### config.mk
export PLATFORM = asap7
export DESIGN_NAME = fifo_rd_ctrl
export DESIGN_NICKNAME = d
export VERILOG_FILES = /design/src/rtl/fifo_pkg.sv /design/src/rtl/fifo_skid_buf.sv /design/src/rtl/fifo_rd_ctrl.sv
export SDC_FILE = /design/constraint.sdc
export NUM_CORES = 1
export LEC_CHECK = 0
export ABC_AREA = 1
export BUFFER_PORTS_ARGS = -buffer_cell BUFx2_ASAP7_75t_R
export CAP_MARGIN = 20
export CORE_MARGIN = 1
export CORE_UTILIZATION = 30
export CORNER = TC
export DETAILED_ROUTE_END_ITERATION = 7
export PLACE_DENSITY = 0.54
export SLEW_MARGIN = 20
export SYNTH_ARGS = -nofsm -noshare
export SYNTH_HDL_FRONTEND = slang
export SYNTH_SLANG_ARGS = --single-unit
### constraint.sdc
# times in ps, capacitances in fF
create_clock -name clk -period 550 [get_ports clk]
set_input_delay 82.5 -clock clk [delete_from_list [all_inputs] [get_ports clk]]
set_output_delay 82.5 -clock clk [all_outputs]
set_load 0.5 [all_outputs]
### src/rtl/fifo_pkg.sv
// Shared constants and types for the read side of the 32x8 synchronous FIFO.
// Pointers carry one extra wrap bit so full and empty can be told apart.
package fifo_pkg;

  localparam int FIFO_WIDTH   = 8;
  localparam int FIFO_DEPTH   = 32;
  localparam int PTR_W        = $clog2(FIFO_DEPTH) + 1;
  localparam int BURST_THRESH = 4;
  localparam int TIMEOUT      = 16;
  localparam int SKID_DEPTH   = 2;

  typedef logic [FIFO_WIDTH-1:0] fifo_word_t;
  typedef logic [PTR_W-1:0]      fifo_ptr_t;

  typedef enum logic {
    IDLE  = 1'b0,
    DRAIN = 1'b1
  } rd_state_e;

  // Occupancy from the two wrap-bit pointers; modulo arithmetic handles 63->0.
  function automatic fifo_ptr_t fifo_level(input fifo_ptr_t wp, input fifo_ptr_t rp);
    return fifo_ptr_t'(wp - rp);
  endfunction

endpackage

### src/rtl/fifo_skid_buf.sv
// Two-entry valid/ready buffer between the FIFO read port and the output stream.
// Entry 0 is always the head, so the output data is a plain register read.
module fifo_skid_buf
  import fifo_pkg::*;
(
  input  logic       clk,
  input  logic       rst_n,
  input  logic       push,
  input  fifo_word_t push_data,
  input  logic       pop,
  output logic [1:0] count,
  output logic       out_valid,
  output fifo_word_t out_data
);

  fifo_word_t entry [SKID_DEPTH];
  logic       pop_ok;
  logic       push_ok;

  assign pop_ok  = pop && (count != 2'd0);
  assign push_ok = push && ((count != 2'(SKID_DEPTH)) || pop_ok);

  // NOTE: the entries are reset too, because the head register drives m_data
  // directly and must read zero straight out of reset.
  always_ff @(posedge clk or negedge rst_n) begin
    if (!rst_n) begin
      entry[0] <= '0;
      entry[1] <= '0;
      count    <= 2'd0;
    end else begin
      unique case ({push_ok, pop_ok})
        2'b10: begin
          entry[count[0]] <= push_data;
          count           <= count + 2'd1;
        end
        2'b01: begin
          entry[0] <= entry[1];
          count    <= count - 2'd1;
        end
        2'b11: begin
          if (count == 2'd1) begin
            entry[0] <= push_data;
          end else begin
            entry[0] <= entry[1];
            entry[1] <= push_data;
          end
        end
        default: ;
      endcase
    end
  end

  assign out_valid = (count != 2'd0);
  assign out_data  = entry[0];

  a_no_overflow: assert property (@(posedge clk) disable iff (!rst_n)
    (push && (count == 2'(SKID_DEPTH))) |-> pop);

  a_no_underflow: assert property (@(posedge clk) disable iff (!rst_n)
    pop |-> (count != 2'd0));

endmodule

### src/rtl/fifo_rd_ctrl.sv
// FIFO read-side controller: batches pops into drains, re-presents the words as
// a valid/ready stream through a 2-entry skid buffer and reports occupancy.
module fifo_rd_ctrl
  import fifo_pkg::*;
#(
  parameter int BURST_THRESH_P = BURST_THRESH,
  parameter int TIMEOUT_P      = TIMEOUT
) (
  input  logic             clk,
  input  logic             rstN,
  output logic             rd_en,
  input  logic             empty,
  input  fifo_word_t       data_out,
  input  logic [PTR_W-1:0] wrptr,
  input  logic [PTR_W-1:0] rdptr,
  output logic             m_valid,
  output fifo_word_t       m_data,
  input  logic             m_ready,
  output logic [PTR_W-1:0] level,
  output logic             lvl_err
);

  localparam int TIMER_W = $clog2(TIMEOUT_P);

  rd_state_e          state;
  rd_state_e          state_nxt;
  logic [TIMER_W-1:0] timer;
  logic               inflight;
  logic [1:0]         buf_count;
  logic [1:0]         credits;
  logic               pop;
  fifo_ptr_t          lvl_calc;
  logic               start_drain;
  logic               drain_done;

  assign lvl_calc = fifo_level(wrptr, rdptr);
  assign pop      = m_valid && m_ready;
  // Slots already claimed: words buffered plus the one still on its way back.
  assign credits  = buf_count + 2'(inflight);

  assign start_drain = (level >= PTR_W'(BURST_THRESH_P)) ||
                       (timer == TIMER_W'(TIMEOUT_P - 1));
  assign drain_done  = empty && !inflight && !rd_en;

  // NOTE: every register below uses non-blocking assignment so all of them
  // update together from pre-edge values, matching the synthesised flops.
  always_ff @(posedge clk or negedge rstN) begin
    if (!rstN) begin
      state <= IDLE;
    end else begin
      state <= state_nxt;
    end
  end

  // NOTE: the default assignment ahead of the case keeps every path driven,
  // so no latch is inferred for state_nxt.
  always_comb begin
    state_nxt = state;
    unique case (state)
      IDLE:    if (start_drain) state_nxt = DRAIN;
      DRAIN:   if (drain_done)  state_nxt = IDLE;
      default: state_nxt = IDLE;
    endcase
  end

  // A slot freed by this cycle's pop may be reclaimed in the same cycle.
  always_comb begin
    rd_en = 1'b0;
    if ((state == DRAIN) && !empty) begin
      rd_en = (credits < 2'd2) || ((credits == 2'd2) && pop);
    end
  end

  always_ff @(posedge clk or negedge rstN) begin
    if (!rstN) begin
      timer <= '0;
    end else if (state_nxt == DRAIN) begin
      timer <= '0;
    end else if (empty) begin
      timer <= '0;
    end else begin
      timer <= timer + TIMER_W'(1);
    end
  end

  always_ff @(posedge clk or negedge rstN) begin
    if (!rstN) begin
      inflight <= 1'b0;
    end else begin
      inflight <= rd_en;
    end
  end

  always_ff @(posedge clk or negedge rstN) begin
    if (!rstN) begin
      level   <= '0;
      lvl_err <= 1'b0;
    end else begin
      level <= lvl_calc;
      if (lvl_calc > PTR_W'(FIFO_DEPTH)) begin
        lvl_err <= 1'b1;
      end
    end
  end

  fifo_skid_buf u_skid (
    .clk       (clk),
    .rst_n     (rstN),
    .push      (inflight),
    .push_data (data_out),
    .pop       (pop),
    .count     (buf_count),
    .out_valid (m_valid),
    .out_data  (m_data)
  );

  a_no_fifo_underflow: assert property (@(posedge clk) disable iff (!rstN)
    rd_en |-> !empty);

  a_credit_bound: assert property (@(posedge clk) disable iff (!rstN)
    credits <= 2'(SKID_DEPTH));

endmodule

==> metrics.yaml, run 1 <==
global_routing:
  grt_pass1_wl_um: 790
  grt_pass1_vias: 1774
  grt_usage_pct: 4.50
  overflow: 0
  grt_start_max_net_pins: 32
timing:
  fin_ws_ps: 211
  slew_headroom_pct: 55.1
  max_freq_ghz: 2.95
  fin_worst_skew_ps: 4.87
  finalCriticalPeriod_ps: 339
  rsz0062_at_grt: "false"
  fin_crit_sh_pct: 61.6
  setup_viol: 0
  slew_viol_final: 0
  worstMarginPinSlew_ps: 144
  hold_ws_ps: 47.4
  setup-tns-final_ps: 0
  hold_viol: 0
routing:
  ant_nets: 0
  drt-total-wl_um: 462
  wl_m2_um: 185
  post_drt_wl_per_cell_um: 1.35
  drtIter0Drc: 26
  wl_m3_um: 210
  drc: 0
  viasPerCell: 5.15
  first_pass_iters: 3
  dr_total_vias: 1760
  m4_length_um: 34
yosys:
  async_reset_ff_share_pct: 100
  synth_area_um2: 28.3
  yosysSeqAreaShare_pct: 41.6
  synth-main-ff-cell: "DFFASRHQNx1"
  synth_top_area_share_pct: 41.6
  avgSynthCellArea_um2: 0.135
  yosys_warnings: 1
  ys_types: 28
  ys_ff_latch: 31
  synthCells: 209
  synthTopCellsByArea: "DFFASRHQNx1 (42%), OAI21x1 (9.5%), INVx1 (7.0%)"
  synth_largest_area_cell: "DFFASRHQNx1"
critical_path:
  r2r_slack_ps: 219
  cpMaxStageDelayCell: "DFFASRHQNx1"
  cpPeakStageDelay_ps: 89
  worstPathMaxFanout: 6
  required_ps: 468
  crit_path_cell_trace: "NOR2x1, XOR2x2, AOI211x1, BUFx2"
  rr_startpoint: "u_skid.count[0]"
  start_kind: "flip-flop"
  worstSetupEndpoint: "rd_en"
  end_kind: "output pin"
  critPathArrivalTime_ps: 256
  reg2regPathDepth: 6
  critPathLaunch: "u_skid.count[0]"
  r2r_end: "u_skid.entry[1]"
  critical_path_class: "flip-flop to output pin"
clock_network:
  hold_buffers: 0
  clock_sinks: 31
  cts_made_buffers: 5
  htree_levels: 2
  cts_resized: 0
  root_buffer: "BUFx2"
  clk_path_buf_depth: 2
  clkLatencyLatePin_ps: 50
  cts_setup_buffers: 0
  path_clk_slew_ps: 27
  cts_tree: "done"
place:
  place_ws_ps: 217
  place_hpwl_um: 360
  gp_congestion: 0.495
  placed_area_um2: 33.2
  io_buffers: 40
floorplan:
  die_h_um: 11.7
  initial_core_util_pct: 31.0
  core-area_um2: 91.3
  num_io_pins: 41
  die-area_um2: 137
  num_rows: 35
  die_w_um: 11.7
flow_run:
  cap_violations: 0
final_layout:
  antenna_cells: 0
  final_nets: 297
  syn_to_final_growth_pct: 20.2
  final_cell_area_um2: 34.0
  drive_gt1_share_pct: 30.5
power_and_ir_drop:
  leakage_nw: 20.3
  cellPowerDensity_mw_per_mm2: 9010
  p_total_uw: 306
  ir_drop_v: 0.00206
outcome:
  status: "complete, no violations"
worst_hold_path:
  hp-class: "input pin to flip-flop"
## registers in the layout (all words and copies together) (netlist names)
register,count
u_skid.entry,8
u_skid.out_data,8
level,6
timer,4
u_skid.count,2
inflight,1
lvl_err,1
state,1
## how the worst min path moves through the flow
stage / from / endpoint / depth (start not counted)
after floorplan: lvl_err / lvl_err / 1
after global placement: lvl_err / lvl_err / 1
after detailed placement: lvl_err / lvl_err / 1
after CTS: empty / inflight / 2
after global routing: empty / inflight / 2
final: empty / inflight / 2
## logic make-up after synthesis
family / after synthesis / share of synthesized area (%)
adders and majority gates: 2 / 1.19
DFF: 31 / 41.6
other: 1 / 0.155
AOI/OAI and AO/OA: 52 / 21.6
xor gates and xnor gates: 12 / 6.81
and+or+nand+nor: 52 / 17.1
buffers and inverters: 59 / 11.6
## final cells by class
cell class,count,area (um^2)
Timing Repair Buffer,40,2.92
Inverter,45,1.97
Fill cell,473,57.4
Clock buffer,7,0.744
Sequential cell,31,11.8
Tap cell,70,2.04
Multi-Input combinational cell,118,13.2
Tie cell,31,1.36
## stage by stage
| stage | cells | utilization (%) |
|---|---|---|
| 4_1_cts | 342 | 37.2 |
| 3_5_place_dp | 335 | 36.4 |
| 5_1_grt | 342 | 37.2 |
| 6_report | 342 | 37.2 |
| 3_3_place_gp | 335 | 36.4 |
| 2_1_floorplan | 239 | - |
## layer usage
layer / GRT usage (%) / part of all wire (%)
M7: 0 / 0
M6: 0 / 0
M5: 2.53 / 6.7
M4: 1.91 / 7.4
M3: 8.08 / 45
M2: 9.75 / 40
## Yosys cell counts, types with 2 or more instances
cell,count
BUFx6f,3
XOR2x2,8
DFFASRHQNx1,31
AND3x1,2
OAI21x1,23
AND2x2,8
AOI21x1,6
NOR2x1,13
NAND2x1,22
OA21x2,11
XNOR2x2,4
BUFx2,9
AOI22x1,8
AO21x1,3
INVx1,45
## report_power, final
| group | switching, mW | internal, mW |
|---|---|---|
| combinational | 0.0829 | 0.0640 |
| clock | 0.0220 | 0.0229 |
| sequential | 0.0196 | 0.0947 |
## cell usage in the layout (no fill, tap or decap), types with 11 or more instances in the layout
master and n:
OAI21x1 23, BUFx2 45, TIEHIx1 31, OA21x2 11
NOR2x1 13, NAND2x1 22, DFFASRHQNx1 31, INVx1 45
## critical path, delay by kind of cell (launching register included)
kind / cells / cell delay [ps]
DFF: 1 / 89
buffers and inverters: 1 / 25
AOI/OAI and AO/OA: 1 / 22
and+or+nand+nor: 1 / 29
xor gates and xnor gates: 1 / 41
Note: power is estimated with default switching activity, not from simulation.
==> run 2: changes to the inputs <==
==> constraint.sdc (replaced) <==
# times in ps, capacitances in fF
create_clock -name clk -period 350 [get_ports clk]
set_input_delay 52.5 -clock clk [delete_from_list [all_inputs] [get_ports clk]]
set_output_delay 52.5 -clock clk [all_outputs]
set_load 0.5 [all_outputs]
==> run 2 against run 1 <==
  * Total power is 59% higher
  * Clock skew is 1.2 ps lower
  * Sequential cell count unchanged
  * First-iteration DRC count up 15%
  * Global-route usage fell by 0.060 points
  * Sequential power increased by 59%
==> metrics.yaml, run 2 (same netlist as run 1, synthesis figures left out) <==
routing:
  m4_length_um: 34  # unchanged
  drtIter0Drc: 30  # +15%
  drt-total-wl_um: 458  # -0.87%
  ant_nets: 0  # unchanged
  wl_m3_um: 214  # +1.9%
  wl_m2_um: 184  # -0.54%
  dr_total_vias: 1786  # +1.5%
  drc: 0  # unchanged
  viasPerCell: 5.19  # +0.89%
  first_pass_iters: 2  # -1
  post_drt_wl_per_cell_um: 1.33  # -1.4%
floorplan:
  num_rows: 35  # unchanged
  initial_core_util_pct: 31.0  # unchanged
  die-area_um2: 137  # unchanged
  num_io_pins: 41  # unchanged
  core-area_um2: 91.3  # unchanged
  die_w_um: 11.7  # unchanged
  die_h_um: 11.7  # unchanged
critical_path:
  start_kind: "flip-flop"
  required_ps: 298  # -170 ps
  cpPeakStageDelay_ps: 89  # about the same
  critical_path_class: "flip-flop to output pin"
  end_kind: "output pin"
  cpMaxStageDelayCell: "DFFASRHQNx1"
  critPathArrivalTime_ps: 257  # about the same
  crit_path_cell_trace: "NOR2x1, XOR2x2, AOI211x1, BUFx2"
  worstPathMaxFanout: 6  # unchanged
final_layout:
  utilization_pct: 37.4  # +0.19 points
  syn_to_final_growth_pct: 20.8
  final_nets: 299  # +0.67%
  drive_gt1_share_pct: 31.0  # +0.51 points
  most-common-layout-cells: "INVx1 (45), BUFx2 (45), DFFASRHQNx1 (31), TIEHIx1 (31), OAI21x1 (23)"
  antenna_cells: 0  # unchanged
timing:
  slew_viol_final: 0  # unchanged
  hold_viol: 0  # unchanged
  worstMarginPinSlew_ps: 136  # -7.60 ps
  max_freq_ghz: 3.23
  finalCriticalPeriod_ps: 309
  setup_viol: 0  # unchanged
  setup-tns-final_ps: 0  # unchanged
  fin_crit_sh_pct: 88.3
  rsz0062_at_grt: "false"
  fin_worst_skew_ps: 3.65  # -1.22 ps
  slew_headroom_pct: 57.5  # +2.4 points
clock_network:
  cts_setup_buffers: 0  # unchanged
  clock_sinks: 31  # unchanged
  clk_path_buf_depth: 2  # unchanged
  htree_levels: 2  # unchanged
  path_clk_slew_ps: 27  # about the same
  clkLatencyLatePin_ps: 49  # about the same
  cts_made_buffers: 5  # unchanged
  hold_buffers: 0  # unchanged
  cts_resized: 0  # unchanged
  root_buffer: "BUFx2"
  cts_tree: "done"
power_and_ir_drop:
  leakage_nw: 20.5  # +1.2%
  cellPowerDensity_mw_per_mm2: 14200  # +58%
  ir_drop_v: 0.00346  # +68%
global_routing:
  grt_start_max_net_pins: 32  # unchanged
  grt_pass1_vias: 1832  # +3.3%
  grt_pass1_wl_um: 781  # -1.1%
  grt_usage_pct: 4.44  # -0.060 points
  overflow: 0  # unchanged
place:
  place_hpwl_um: 368  # +2.2%
  io_buffers: 40  # unchanged
  gp_congestion: 0.511  # +3.3%
outcome:
  status: "complete, no violations"
flow_run:
  cap_violations: 0  # unchanged
worst_hold_path:
  hp-class: "input pin to flip-flop"
## run 2: cell count changes in the layout (fill, tap and decap cells not counted), sizes merged
| cell | before | now |
|---|---|---|
| BUF | 47 | 49 |
## run 2: through the flow
stage	cells	power, mW	cell area, um^2	worst slack, ps	hold slack (ps)
after floorplan	239	0.396	29.6	74.6	31.3
after detailed placement	337	0.421	33.4	60.0	55.6
final	344	0.486	34.2	40.8	16.9
after global placement	337	0.420	33.4	62.5	55.4
after CTS	344	0.490	34.2	38.1	15.4
after global routing	344	0.507	34.2	29.7	15.1
## run 2: per-layer routing
layer	share of wire [%]	GRT usage [%]
M2	40	9.38
M3	47	8.57
M4	7.4	1.76
M5	5.2	2.10
M6	0	0
M7	0	0
## run 2: path summary, 6_finish.rpt
path	slack (ps)	depth (start not counted)	from	endpoint
hold reg to reg	54	1	lvl_err	lvl_err
hold / removal	17	2	empty	inflight
min in group asynchronous	19	1	rstN	u_skid.out_data[6]
setup reg to reg	59	7	u_skid.count[0]	u_skid.out_data[5]
setup / recovery	41	4	u_skid.count[0]	rd_en
max in group asynchronous	298	1	rstN	timer[3]
## run 2: cell type report
type	count	area, um^2
Fill cell	484	57.2
Inverter	45	1.97
Tie cell	31	1.36
Timing Repair Buffer	42	3.09
Tap cell	70	2.04
Clock buffer	7	0.744
Sequential cell	31	11.8
Multi-Input combinational cell	118	13.2
## run 2: report_power, final
part	leakage [nW]	internal (mW)	total [mW]	switching, mW
clock	0.887	0.0360	0.0703	0.0343
combinational	14.4	0.104	0.235	0.131
sequential	5.27	0.149	0.181	0.0319
## run 2: critical path: cells and delay by family (launching register included)
kind	cells	cell delay, ps
AND/OR/NAND/NOR	1	29
flip-flops	1	89
XOR/XNOR	1	41
AO/OA/AOI/OAI	1	22
buffers and inverters	1	25
